## src/rtl/label_table_sched.sv

```systemverilog
// rtl/label_table_sched.sv - shares the single-port label-acceptance table between Rx lookups, host writes and a clear sweep
module label_table_sched #(
  parameter int NUM_CH  = 4,
  parameter int LABEL_W = 8,
  parameter int CH_W    = 2
) (
  input  logic                       Clk,
  input  logic                       Rst,
  input  logic [NUM_CH-1:0]          Req_valid,
  input  logic [NUM_CH*LABEL_W-1:0]  Req_label,
  output logic [NUM_CH-1:0]          Req_ack,
  output logic [NUM_CH-1:0]          Resp_valid,
  output logic [NUM_CH-1:0]          Resp_hit,
  input  logic                       Cfg_wr,
  input  logic [LABEL_W-1:0]         Cfg_adr,
  input  logic                       Cfg_en,
  input  logic                       Cfg_clear,
  output logic                       Cfg_busy,
  output logic                       Cfg_err,
  output logic                       Clear_done,
  output logic                       Tbl_wr,
  output logic                       Tbl_rd,
  output logic [LABEL_W-1:0]         Tbl_adr,
  output logic                       Tbl_din,
  input  logic                       Tbl_dout
);

  typedef enum logic {IDLE, CLEAR} state_t;

  state_t              state, state_nxt;
  logic [LABEL_W-1:0]  cnt, cnt_nxt;
  logic [CH_W-1:0]     rr;
  logic [CH_W-1:0]     grant_ch;
  logic                grant_found;
  logic                grant;
  logic                sweep_last;
  logic                p_valid;
  logic [CH_W-1:0]     p_ch;
  logic [NUM_CH-1:0]   p_onehot;
  logic                err_q;
  logic                done_q;
  logic [NUM_CH-1:0]   resp_valid_q;
  logic [NUM_CH-1:0]   resp_hit_q;

  // Round-robin search starting one past the last granted channel.
  always_comb begin
    grant_found = 1'b0;
    grant_ch    = '0;
    for (int k = 1; k <= NUM_CH; k++) begin
      if (!grant_found && Req_valid[CH_W'((int'(rr) + k) % NUM_CH)]) begin
        grant_found = 1'b1;
        grant_ch    = CH_W'((int'(rr) + k) % NUM_CH);
      end
    end
  end

  always_comb begin
    state_nxt  = state;
    cnt_nxt    = cnt;
    Tbl_wr     = 1'b0;
    Tbl_rd     = 1'b0;
    Tbl_adr    = '0;
    Tbl_din    = 1'b0;
    Req_ack    = '0;
    grant      = 1'b0;
    sweep_last = 1'b0;
    // While Rst is high no table access may slip out (the aborted sweep write included).
    if (!Rst) begin
      case (state)
        IDLE: begin
          if (Cfg_clear) begin
            state_nxt = CLEAR;
            cnt_nxt   = '0;
          end else if (Cfg_wr) begin
            Tbl_wr  = 1'b1;
            Tbl_adr = Cfg_adr;
            Tbl_din = Cfg_en;
          end else if (grant_found) begin
            grant             = 1'b1;
            Req_ack[grant_ch] = 1'b1;
            Tbl_rd            = 1'b1;
            Tbl_adr           = Req_label[int'(grant_ch)*LABEL_W +: LABEL_W];
          end
        end
        CLEAR: begin
          Tbl_wr  = 1'b1;
          Tbl_adr = cnt;
          Tbl_din = 1'b0;
          cnt_nxt = cnt + LABEL_W'(1);
          if (cnt == '1) begin
            state_nxt  = IDLE;
            sweep_last = 1'b1;
          end
        end
        default: state_nxt = IDLE;
      endcase
    end
  end

  assign p_onehot = NUM_CH'(1) << p_ch;

  always_ff @(posedge Clk) begin
    if (Rst) begin
      state        <= IDLE;
      cnt          <= '0;
      rr           <= CH_W'(NUM_CH - 1);
      p_valid      <= 1'b0;
      p_ch         <= '0;
      resp_valid_q <= '0;
      resp_hit_q   <= '0;
      err_q        <= 1'b0;
      done_q       <= 1'b0;
    end else begin
      state   <= state_nxt;
      cnt     <= cnt_nxt;
      if (grant) rr <= grant_ch;
      p_valid <= grant;
      p_ch    <= grant_ch;
      // Tbl_dout is valid the cycle after the read; register it into the response.
      resp_valid_q <= p_valid ? p_onehot : '0;
      resp_hit_q   <= (p_valid && Tbl_dout) ? p_onehot : '0;
      err_q        <= Cfg_wr && ((state == CLEAR) || Cfg_clear);
      done_q       <= sweep_last;
    end
  end

  assign Resp_valid = resp_valid_q;
  assign Resp_hit   = resp_hit_q;
  assign Cfg_busy   = (state == CLEAR);
  assign Cfg_err    = err_q;
  assign Clear_done = done_q;

endmodule

```

## config.mk

```make
export PLATFORM = ihp-sg13g2
export DESIGN_NAME = label_table_sched
export DESIGN_NICKNAME = d
export VERILOG_FILES = /design/src/rtl/label_table_sched.sv
export SDC_FILE = /design/constraint.sdc
export NUM_CORES = 1
export LEC_CHECK = 0
export BUFFER_PORTS_ARGS = -buffer_cell sg13g2_buf_2
export CAP_MARGIN = 10
export CORE_UTILIZATION = 53
export CTS_CLUSTER_DIAMETER = 40
export DETAILED_ROUTE_END_ITERATION = 6
export PLACE_DENSITY_LB_ADDON = 0.2
export SLEW_MARGIN = 0
export SYNTH_ARGS = -nofsm -noshare
export SYNTH_HDL_FRONTEND = slang
export SYNTH_SLANG_ARGS = --single-unit
```

## constraint.sdc

```tcl
create_clock -name Clk -period 2.5 [get_ports Clk]
set_input_delay 0.5 -clock Clk [delete_from_list [all_inputs] [get_ports Clk]]
set_output_delay 0.5 -clock Clk [all_outputs]
set_load 0.1 [all_outputs]
```

Word level (Yosys, flattened, before mapping)
Cells that the tools add are included.
{"block": "totals", "wordCells": 91, "regBits": 24, "out_inout_bits": 26, "in_bits": 50}
{"block": "classes", "mux": 51, "add_sub_neg": 5, "n_eq_ne": 2, "n_reduce_logical": 13, "bitwise": 3, "shifts": 2, "magnitude_cmp": 6}
{"cell": "$mux W8", "count": 5}
{"cell": "$pmux W8 S2", "count": 2}
{"cell": "$shiftx A32 B6 Y8", "count": 1}
{"cell": "$mux W1", "count": 27}
{"cell": "$mux W4", "count": 5}
{"cell": "$lt A2 B4 Y1 const B", "count": 4}
{"cell": "$add A8 B1 Y8 const B", "count": 1}
{"cell": "$bmux W1 S2", "count": 4}
{"cell": "$eq A8 B8 Y1 const B", "count": 1}
{"cell": "$mux W2", "count": 4}
{"cell": "$logic_and A1 B1 Y1", "count": 6}
{"cell": "$pmux W1 S2", "count": 3}
{"cell": "$reduce_or A2 Y1", "count": 3}
{"cell": "$add A2 B1 Y2 const B", "count": 2}
{"cell": "$add A2 B2 Y2 const B", "count": 2}
{"cell": "$shl A1 B2 Y4 const A", "count": 1}
{"cell": "$logic_not A1 Y1", "count": 3}
{"cell": "$lt A2 B3 Y1 const B", "count": 1}
{"cell": "$not A1 Y1", "count": 3}
{"cell": "$demux W1 S2", "count": 1}
{"cell": "$ge A2 B1 Y1 const B", "count": 1}
{"cell": "$ne A2 B2 Y1 const B", "count": 1}
{"cell": "$logic_or A1 B1 Y1", "count": 1}

Logic depth before layout (Yosys ltp)
Gate-level depths: netlist of the first run.
{"block": "depth", "depth_word": 23, "mapped_depth": 8, "mapped_depth_nobuf": 6}

Least setup slack after synthesis of the first run
OpenSTA, ideal clock, no wires.
{"block": "synth_timing", "kind": "register to output", "start": "register state, in the netlist Cfg_busy", "end": "output Tbl_adr[7]", "t_arrival_ns": 1.929, "path_stages_with_launch": 9, "path_slack_ns": 0.071, "t_required_ns": 2.000, "path_cell_list": "dfrbpq_1 -> buf_4 -> nor2_2 -> nand3_1 -> nor2b_2 -> and2_1 -> buf_2 -> a221oi_1 -> inv_1"}
{"block": "synth_via", "elab_chain_len": 3}
{"element": "start, declared", "line_no": "30", "rtl": "state_t state, state_nxt;"}
{"element": "start signal, assigned", "line_no": "114", "rtl": "state <= state_nxt;"}
{"element": "$not A1 Y1 (no source line)"}
{"element": "$pmux W8 S2 *", "line_no": "69", "rtl": "case (state)"}
{"element": "$mux W8 *", "line_no": "68", "rtl": "if (!Rst) begin"}
{"element": "end, declared", "line_no": "23", "rtl": "output logic [LABEL_W-1:0] Tbl_adr,"}
Every way passes the cells marked *; elsewhere a longest branch is shown, timed or not.

Worst setup path after layout of the first run
{"block": "layout_timing", "start": "input Req_valid[3]", "end": "output Tbl_adr[2]"}
{"block": "layout_via", "elab_chain_len": 19, "word_cells_on_any_way": 32, "cone_classes": "shift (1); mux (25); reduce/logical (6)"}
{"element": "start, declared", "line_no": "9", "rtl": "input logic [NUM_CH-1:0] Req_valid,"}
{"element": "$bmux W1 S2", "line_no": "50", "rtl": "if (!grant_found && Req_valid[CH_W'((int'(rr) + k) % NUM_CH)]) begin"}
{"element": "$mux W1 (implied by the code) (2 in series)", "line_no": "50"}
{"element": "$mux W1", "line_no": "50"}
{"element": "$logic_not A1 Y1", "line_no": "50"}
{"element": "$logic_and A1 B1 Y1", "line_no": "50"}
{"element": "$mux W1", "line_no": "50"}
{"element": "$logic_not A1 Y1", "line_no": "50"}
{"element": "$logic_and A1 B1 Y1", "line_no": "50"}
{"element": "(+2 left out)"}
{"element": "$logic_and A1 B1 Y1", "line_no": "50"}
{"element": "$mux W2", "line_no": "50"}
{"element": "$shiftx A32 B6 Y8", "line_no": "82", "rtl": "Tbl_adr = Req_label[int'(grant_ch)*LABEL_W +: LABEL_W];"}
{"element": "$mux W8 *", "line_no": "78", "rtl": "end else if (grant_found) begin"}
{"element": "$mux W8 *", "line_no": "74", "rtl": "end else if (Cfg_wr) begin"}
{"element": "$mux W8 *", "line_no": "71", "rtl": "if (Cfg_clear) begin"}
{"element": "$pmux W8 S2 *", "line_no": "69"}
{"element": "$mux W8 *", "line_no": "68"}
Every way passes the cells marked *; elsewhere a longest branch is shown, timed or not. The select of a mux whose other input is x is not followed.

==> impl_results.md, run 1 <==
- Largest cells by area after synthesis: dfrbpq_1 42%, mux2_1 9.8%, nor2_1 6.5%, a221oi_1 4.2%, a21oi_1 3.6%
- Placer Congestion: 0.551
- Die X-Extent: 107 um
- TritonRoute pass-1 iters: 4
- Fmax achieved: 0.440 GHz
- N_diodes: 0
- Clk Tree Root Cell: buf_4
- Worst r2r src: Cfg_busy$_SDFF_PP0_
- First-pass GRT wire length: 9.92 mm
- Final Hold Fails: 0
- VDD IR max: 2.95 mV
- Crit path DAT: 1.77 ns
- Clock latency reported for the late side of the worst-skew pair: 0.19 ns
- Setup slack after layout: 0.225 ns
- Core Util, Final: 0.762
- Setup TNS: 0 ns
- Count of cell types in the netlist: 28
- Worst Path Required: 2.00 ns
- Top cell type's share of synthesized area: 0.423
- Sequential area share after synthesis: 0.423
- Largest net degree at the start of global routing: 9
- Largest area contributor in the netlist: dfrbpq_1
- CTS tree: done
- Via/cell ratio: 5.40
- Hold Path Origin: p_ch[1]$_SDFF_PP0_
- Area grow syn2layout: 34.4%
- Final Max Tran Viols: 0
- Initial antenna violation count: 0
- Num Clock Sinks: 24
- Final setup viols: 0
- Clock Pin Slew Worst Setup and Hold Paths: 0.04 ns
- Fin crit share: 0.910
- Vias in the first global route: 1611
- Setup Skew: 0.00445 ns
- Share of cells above drive strength 1: 0.290
- Detailed Route WL: 6.62 mm
- Hold_ws: 0.328 ns
- HP Class: flip-flop to flip-flop
- Routed Antenna Nets: 0
- Number of synthesis warnings: 1
- Io pins: 76
- Syn_area_per_cell: 15.1 sq um
- Die Area: 11500 sq um
- N_taps: 0
- Final Power: 850 uW
- Post-CTS Repair Setup Buffers: 0
- Buffers on Ports: 75
- Seq cells post-synth: 24
- Post-DP HPWL: 5.63 mm
- Setup crit start: Req_valid[3]
- Hold_buf cts: 0
- Synth Cell Area: 2780 sq um
- CP Class: primary input to primary output
- DRC: 0
- Slew @ Worst Pin: 0.266 ns
- Max-fanout violation count: 0
- Tmin final: 2.27 ns
- Total grt overflow: 0
- WL/cell: 22.6 um
- Crit path capture type: primary output
- Status: finished clean
- Placement Setup Slack: 0.221 ns
- Core Region: 4900 sq um
- RSZ-0062 raised after global routing: no
- Clk buf depth: 2
- Row cnt: 18
- Crit path max fanout: 8
- Startpoint Class: primary input
- Most frequent cells in the layout: 77 x buf_2, 25 x nor2_1, 24 x dfrbpq_1, 24 x tiehi, 15 x mux2_1
- Power per cell area: 228 nW/um^2
- H-tree levels: 2
- Drt initial violations: 85
- Detailed-route via count: 1582
- Max_cap viols: 0
- Total track usage: 0.0781
- TritonCTS buffer count: 5
- Slew headroom: 0.894
- Fin nets: 345
- Leak: 0.0950 uW
- Initial Util: 0.567
- Post_cts resized: 0
- Die height: 107 um
- Most common cell after layout, fill and taps aside: buf_2
- Post-synthesis cell count: 184
==> cells in the mapped netlist <==
master	count
a21o_1	1
a21oi_1	11
a221oi_1	8
a22oi_1	7
and2_1	4
and3_1	1
and4_1	1
buf_1	5
buf_2	3
buf_4	1
dfrbpq_1	24
inv_1	13
mux2_1	15
mux4_1	1
nand2_1	9
nand2b_1	8
nand3_1	5
nand3b_1	4
nand4_1	3
nor2_1	25
nor2_2	2
nor2b_1	9
nor2b_2	1
nor3_1	9
o21ai_1	8
or2_1	4
or3_1	1
tiehi	1
==> report_power, final <==
part | switching (uW) | total, uW | internal (uW)
combinational | 101 | 168 | 67.5
clock | 79.6 | 153 | 73.8
sequential | 5.00 | 528 | 523
==> critical path: stages <==
cell,delay [ns]
buf_2,0.07
or2_1,0.11
a221oi_1,0.17
buf_2,0.16
buf_2,0.16
mux2_1,0.19
a221oi_1,0.16
inv_1,0.05
buf_2,0.19
==> flip-flops by register name (all words and copies together) (netlist names) <==
signal and cells:
p_valid 1, Resp_valid 4, Cfg_busy 1, Clear_done 1
cnt 8, Cfg_err 1, Resp_hit 4, rr 2
p_ch 2
==> layer usage <==
metal	wire [um]	share of wire	up-vias	GRT usage
Metal4	158	0.024	0	0.000426
Metal2	4070	0.61	690	0.222
Metal5	0	0	-	0
Metal1	-	-	859	-
Metal3	2390	0.36	33	0.104
==> path summary, 6_finish.rpt <==
| check | slack, ns | cells after the start | end |
|---|---|---|---|
| worst max-delay path | 0.23 | 9 | Tbl_adr[2] |
| worst min-delay path | 0.33 | 1 | Resp_valid[0]$_SDFF_PP0_ |
| worst max register to register | 1.39 | 6 | rr[0]$_SDFFE_PP1P_ |
| worst min register to register | 0.33 | 1 | Resp_valid[0]$_SDFF_PP0_ |
==> through the flow <==
| step | area [sq um] | instances |
|---|---|---|
| 2_1_floorplan | 2940 | 207 |
| 6_report | 3730 | 293 |
| 3_3_place_gp | 3660 | 288 |
| 4_1_cts | 3730 | 293 |
| 3_5_place_dp | 3660 | 288 |
| 5_1_grt | 3730 | 293 |
==> cells by family (layout without fill, tap and decap cells) <==
logic type             Yosys count  in the layout  synth area share
and+or+nand+nor                 86             86             0.273
DFF                             24             24             0.423
muxes                           16             16             0.112
AOI/OAI and AO/OA               35             35             0.136
buffers and inverters           22            108            0.0536
other                            1             24           0.00261
==> final cells by class <==
type / count / area [sq um]
timing repair buffer: 90 / 793
inverter: 13 / 70.8
clock buffer: 5 / 72.6
multi-input combinational: 137 / 1450
sequential: 24 / 1180
fill: 228 / 1170
tie: 24 / 174
No activity file was read; power rests on OpenSTA's default activity.
==> inputs of run 2 (changes only) <==
--- a/config.mk
+++ b/config.mk
@@ -7,7 +7,7 @@
 export LEC_CHECK = 0
 export BUFFER_PORTS_ARGS = -buffer_cell sg13g2_buf_2
 export CAP_MARGIN = 10
-export CORE_UTILIZATION = 53
+export CORE_UTILIZATION = 49
 export CTS_CLUSTER_DIAMETER = 40
 export DETAILED_ROUTE_END_ITERATION = 6
 export PLACE_DENSITY_LB_ADDON = 0.2
==> constraint.sdc (replaced) <==
create_clock -name Clk -period 2.2 [get_ports Clk]
set_input_delay 0.44 -clock Clk [delete_from_list [all_inputs] [get_ports Clk]]
set_output_delay 0.44 -clock Clk [all_outputs]
set_load 0.1 [all_outputs]
==> run 2 against run 1 <==
  * Sequential share of layout area decreased by 1.3 points
  * Via count decreased by 1.2%
  * Non-clock buffer count decreased by 1
  * Critical path depth unchanged
  * Cell area increased by 4.6%
  * Cell count increased by 0.68%
  * Flip-flop and latch count unchanged
  * Global-route usage decreased by 0.19 points
  * Clock-buffer cell count increased by 3
  * Die area increased by 5.5%
  * Combinational power increased by 24%
==> impl_results.md, run 2 (synthesized netlist as in run 1, its figures left out) <==
- Via/cell ratio: 5.30 (-1.9%)
- VDD IR max: 2.50 mV (-15%)
- RSZ-0062 raised after global routing: no
- Detailed-route via count: 1563 (-1.2%)
- N_diodes: 0 (unchanged)
- Tmin final: 2.09 ns
- Multi-input gate area in the final layout: 1450 sq um (+0.13%)
- Hold Path Origin: p_ch[0]$_SDFF_PP0_
- Worst Path Required: 1.76 ns (-0.24 ns)
- Fmax achieved: 0.478 GHz
- Clock latency reported for the late side of the worst-skew pair: 0.19 ns (about the same)
- Clock Pin Slew Worst Setup and Hold Paths: 0.04 ns (about the same)
- Hold_ws: 0.312 ns (-0.0160 ns)
- Max_cap viols: 0 (unchanged)
- Largest net degree at the start of global routing: 9 (unchanged)
- Final instance area: 3900 sq um (+4.6%)
- Global route hottest layer: Metal2
- WHS Endpoint: Resp_hit[0]$_SDFF_PP0_
- Core Region: 5380 sq um (+9.8%)
- Crit path capture type: primary output
- Hold Crit Depth: 1 (unchanged)
- Post-CTS Repair Setup Buffers: 0 (unchanged)
- Startpoint Class: primary input
- Fill count: 257 (+13%)
- Post_cts resized: 0 (unchanged)
- Placed cell areas: 3810 sq um (+4.1%)
- DRC: 0 (unchanged)
- Final Max Tran Viols: 0 (unchanged)
- Setup TNS: 0 ns (unchanged)
- Reg2Reg Depth: 8 (+2)
- Max FFs per register: 8 (unchanged)
- First-pass GRT wire length: 10.3 mm (+4.3%)
- Drt initial violations: 73 (-14%)
- Max-fanout violation count: 0 (unchanged)
- Placer Congestion: 0.604 (+9.8%)
- Area grow syn2layout: 40.5%
- Most frequent cells in the layout: 73 x buf_2, 25 x nor2_1, 24 x tiehi
- Initial Util: 0.517 (-0.0505)
- Worst r2r src: rr[0]$_SDFFE_PP1P_
- Total grt overflow: 0 (unchanged)
- HP Class: flip-flop to flip-flop
- Total track usage: 0.0762 (-0.00191)
- Die X-Extent: 110 um (+2.7%)
- Most common cell after layout, fill and taps aside: buf_2
- Routed Antenna Nets: 0 (unchanged)
- Status: finished clean
- Buffers on Ports: 75 (unchanged)
- Crit path max fanout: 8 (unchanged)
- Metal3 Usage GRT: 0.136 (+0.0319)
- Sequential standard cell area: 1180 sq um (+0.15%)
- Reg-to-reg setup timing slack: 1.10 ns (-0.29 ns)
- Share of cells above drive strength 1: 0.322 (+0.0319)
- Num Clock Sinks: 24 (unchanged)
- Hold_buf cts: 0 (unchanged)
- Fin nets: 344 (-0.29%)
- H-tree levels: 2 (unchanged)
- Clk Tree Root Cell: buf_4
- Row cnt: 19 (+1)
- Initial antenna violation count: 0 (unchanged)
- Slew @ Worst Pin: 0.224 ns (-0.0421 ns)
- Final Hold Fails: 0 (unchanged)
- N_taps: 0 (unchanged)
- Clk buf depth: 2 (unchanged)
- CTS tree: done
- Detailed Route WL: 6.51 mm (-1.6%)
- Final setup viols: 0 (unchanged)
- FF-to-FF End: rr[0]$_SDFFE_PP1P_
- Fin crit share: 0.951
- Crit path DAT: 1.65 ns (-0.12 ns)
- Leak: 0.119 uW (+25%)
- Final Power: 997 uW (+17%)
- Vias in the first global route: 1613 (+0.12%)
- Die Area: 12200 sq um (+5.5%)
- Register name with the most flops: cnt
- Io pins: 76 (unchanged)
- Slew headroom: 0.911 (+0.0168)
- CP Class: primary input to primary output
- TritonRoute pass-1 iters: 4 (unchanged)
- GRT Metal2 Usage: 0.172 (-0.0501)
- Metal4 usage: 0 (-0.000426)
- Setup Skew: 0.00653 ns (+0.00208 ns)
- Power per cell area: 255 nW/um^2 (+12%)
- Die height: 110 um (+2.7%)
- WL/cell: 22.1 um (-2.3%)
- Post-DP HPWL: 5.55 mm (-1.4%)
- TritonCTS buffer count: 5 (unchanged)
==> run 2: cell count changes in the layout (fill, tap and decap cells not counted), moves of 2 or more <==
cell	previous run	this run
buf_2	77	73
buf_16	0	3
inv_1	13	6
buf_8	0	2
inv_2	0	7
==> run 2: critical path, cell delays in order <==
cell      delay, ns
buf_2          0.07
or2_1          0.11
a221oi_1       0.20
buf_8          0.14
buf_2          0.13
mux2_1         0.19
a221oi_1       0.20
inv_2          0.08
buf_16         0.10
==> run 2: metrics by stage <==
| stage | utilization | cells | setup WS [ns] |
|---|---|---|---|
| detailed placement | 0.708 | 287 | 0.113 |
| CTS | 0.726 | 295 | 0.109 |
| global route | 0.726 | 295 | 0.0362 |
| global placement | 0.708 | 287 | 0.157 |
| floorplan | - | 207 | 0.00961 |
| finish | 0.726 | 295 | 0.108 |
==> run 2: layer usage <==
layer	vias up	wire length [um]
Metal5	-	0
Metal4	0	133
Metal3	31	3370
Metal2	675	3010
Metal1	857	-
==> run 2: area by class of cell <==
class,instances,area share
clock buffer,8,0.0242
timing repair buffer,89,0.237
multi-input combinational,137,0.371
inverter,13,0.0214
sequential,24,0.302
tie,24,0.0446
==> run 2: how the worst max path moves through the flow <==
stage                  from    endpoint  slack, ns  cells past startpoint
6_report       Req_valid[3]  Tbl_adr[7]       0.11                      9
5_1_grt        Req_valid[3]  Tbl_adr[7]       0.04                      9
4_1_cts        Req_valid[3]  Tbl_adr[7]       0.11                      9
3_5_place_dp   Req_valid[3]  Tbl_adr[7]       0.11                      9
3_3_place_gp   Req_valid[3]  Tbl_adr[1]       0.16                      9
2_1_floorplan  Req_valid[3]  Req_ack[1]       0.01                      5
==> run 2: report_power, final <==
part	internal, uW	switching, uW
Sequential	595	5.20
Combinational	91.9	117
Clock	99.0	89.0
==> inputs of run 3 (changes only) <==
--- a/config.mk
+++ b/config.mk
@@ -7,6 +7,7 @@
 export LEC_CHECK = 0
 export BUFFER_PORTS_ARGS = -buffer_cell sg13g2_buf_2
 export CAP_MARGIN = 10
+export CORE_ASPECT_RATIO = 1.25
 export CORE_UTILIZATION = 49
 export CTS_CLUSTER_DIAMETER = 40
 export DETAILED_ROUTE_END_ITERATION = 6
==> run 3 against run 2 <==
  * Routed wire length increased by 3.7%
  * Cell area up 4.7%
  * Non-clock buffer count unchanged
  * Clock-buffer cell count did not move
  * Sequential share of layout area down 1.4 points
  * First-iteration DRC count is 5.5% lower
  * Via count decreased by 0.96%
  * Die area up 0.27%
  * Setup slack lost 0.0084 ns
  * Clock skew is essentially flat
  * Total power up 1.9%
  * Maximum frequency down 0.40%
  * Critical path type unchanged
  * Critical endpoint is now Tbl_adr[1]
==> impl_results.md, run 3 (synthesized netlist as in run 1, its figures left out) <==
- Initial Util: 0.524 (+0.00796)
- Crit path capture type: primary output
- Leak: 0.104 uW (-12%)
- Most used cell, CP: a221oi_1
- Tmin final: 2.10 ns (+0.00844 ns)
- N_taps: 0 (unchanged)
- Largest net degree at the start of global routing: 9 (unchanged)
- Io pins: 76 (unchanged)
- CTS tree: done
- Cell breakdown of the critical path: buf_2 -> or2_1 -> a221oi_1 -> buf_1 -> mux2_1 -> a221oi_1 -> inv_2 -> buf_16
- Final Max Tran Viols: 0 (unchanged)
- Crit path DAT: 1.66 ns (about the same)
- Final Hold Fails: 0 (unchanged)
- Routed Antenna Nets: 0 (unchanged)
- H-tree levels: 2 (unchanged)
- Vias in the first global route: 1596 (-1.1%)
- Row cnt: 21 (+2)
- Most common cell after layout, fill and taps aside: buf_2
- Fin nets: 344 (unchanged)
- Total grt overflow: 0 (unchanged)
- Final Power: 1020 uW (+1.9%)
- Clk Tree Root Cell: buf_4
- Setup TNS: 0 ns (unchanged)
- Hold_buf cts: 0 (unchanged)
- TritonCTS buffer count: 5 (unchanged)
- Drt initial violations: 69 (-5.5%)
- Clock latency reported for the late side of the worst-skew pair: 0.20 ns (about the same)
- Top delay family on crit path: buffers and inverters
- Detailed-route via count: 1548 (-0.96%)
- Die X-Extent: 102 um (-7.2%)
- WL/cell: 22.9 um (+3.7%)
- Area grow syn2layout: 47.1%
- Max_cap viols: 0 (unchanged)
- HP Class: flip-flop to flip-flop
- Via/cell ratio: 5.25 (-0.96%)
- Fin crit share: 0.955 (+0.00384)
- Die height: 119 um (+8.1%)
- Initial antenna violation count: 0 (unchanged)
- Post_cts resized: 0 (unchanged)
- Post-DP HPWL: 5.77 mm (+4.0%)
- CP Class: primary input to primary output
- Fmax achieved: 0.476 GHz (-0.40%)
- Startpoint Class: primary input
- DRC: 0 (unchanged)
- Register name with the most flops: cnt
- Clk buf depth: 2 (unchanged)
- Crit path buffers/inverters: 4 (-1)
- Die Area: 12200 sq um (+0.27%)
- Max FFs per register: 8 (unchanged)
- Setup Skew: 0.00651 ns (-0.0000145 ns)
- Placer Congestion: 0.570 (-5.7%)
- Share of cells above drive strength 1: 0.312 (-0.0102)
- Max-fanout violation count: 0 (unchanged)
- Final setup viols: 0 (unchanged)
- Max stage delay on crit path: 0.24 ns (+0.04 ns)
- Crit path max fanout: 8 (unchanged)
- RSZ-0062 raised after global routing: no
- Total track usage: 0.0802 (+0.00405)
- Reg-to-reg setup timing slack: 1.07 ns (-0.03 ns)
- Slew @ Worst Pin: 0.240 ns (+0.0166 ns)
- Core Region: 5300 sq um (-1.5%)
- Detailed Route WL: 6.76 mm (+3.7%)
- Worst Path Required: 1.76 ns (about the same)
- Num Clock Sinks: 24 (unchanged)
- Buffers on Ports: 75 (unchanged)
- N_diodes: 0 (unchanged)
- Power per cell area: 249 nW/um^2 (-2.7%)
- Setup crit start: Req_valid[3]
- Crit-path slowest cell: buf_1
- Post-CTS Repair Setup Buffers: 0 (unchanged)
- Most frequent cells in the layout: 66 x buf_2, 25 x nor2_1, 24 x tiehi
- VDD IR max: 2.39 mV (-4.3%)
- First-pass GRT wire length: 10.4 mm (+0.76%)
- TritonRoute pass-1 iters: 4 (unchanged)
- Worst r2r src: Cfg_busy$_SDFF_PP0_
- Slew headroom: 0.904 (-0.00663)
- Clock Pin Slew Worst Setup and Hold Paths: 0.05 ns (about the same)
- Status: finished clean
- Hold Path Origin: p_ch[0]$_SDFF_PP0_
run 3: metrics by stage:
stage | setup slack (ns) | utilization | hold slack [ns] | std cells | area [sq um]
after floorplan | 0.00961 | - | 0.273 | 207 | 2960
after detailed placement | 0.108 | 0.754 | 0.288 | 287 | 3990
after CTS | 0.108 | 0.771 | 0.301 | 295 | 4090
final | 0.0996 | 0.771 | 0.302 | 295 | 4090
after global routing | 0.0223 | 0.771 | 0.322 | 295 | 4090
after global placement | 0.160 | 0.754 | 0.294 | 287 | 3990
run 3: cell type report:
cell class | instances | area (sq um)
Tie cell | 24 | 174
Fill cell | 258 | 1210
Clock buffer | 8 | 94.3
Inverter | 13 | 83.5
Timing Repair Buffer | 89 | 1110
Sequential cell | 24 | 1180
Multi-Input combinational cell | 137 | 1450
run 3: worst reg2reg max path: stages, from the launching register on:
cell,delay (ns)
dfrbpq_2,0.20
nor2_2,0.14
nand3_1,0.26
nor2_2,0.10
buf_1,0.19
or3_1,0.13
run 3: final timing paths:
check / to / depth (start not counted)
max reg2reg: rr[1]$_SDFFE_PP1P_ / 5
min reg2reg: Resp_valid[0]$_SDFF_PP0_ / 1
max: Tbl_adr[1] / 8
min: Resp_valid[0]$_SDFF_PP0_ / 1
run 3: metal layers:
metal   routed length, um  GRT usage  vias to the layer above  part of all wire
Metal1                  -          -                      859                 -
Metal5                  0          0                        -                 0
Metal2               3700      0.214                      673              0.55
Metal4                 68          0                        0             0.010
Metal3               2990      0.121                       16              0.44
run 3: report_power, final:
| group | total (uW) | internal, uW | switching (uW) |
|---|---|---|---|
| logic | 218 | 98.6 | 119 |
| registers | 600 | 595 | 5.00 |
| clock network | 198 | 99.2 | 99.2 |
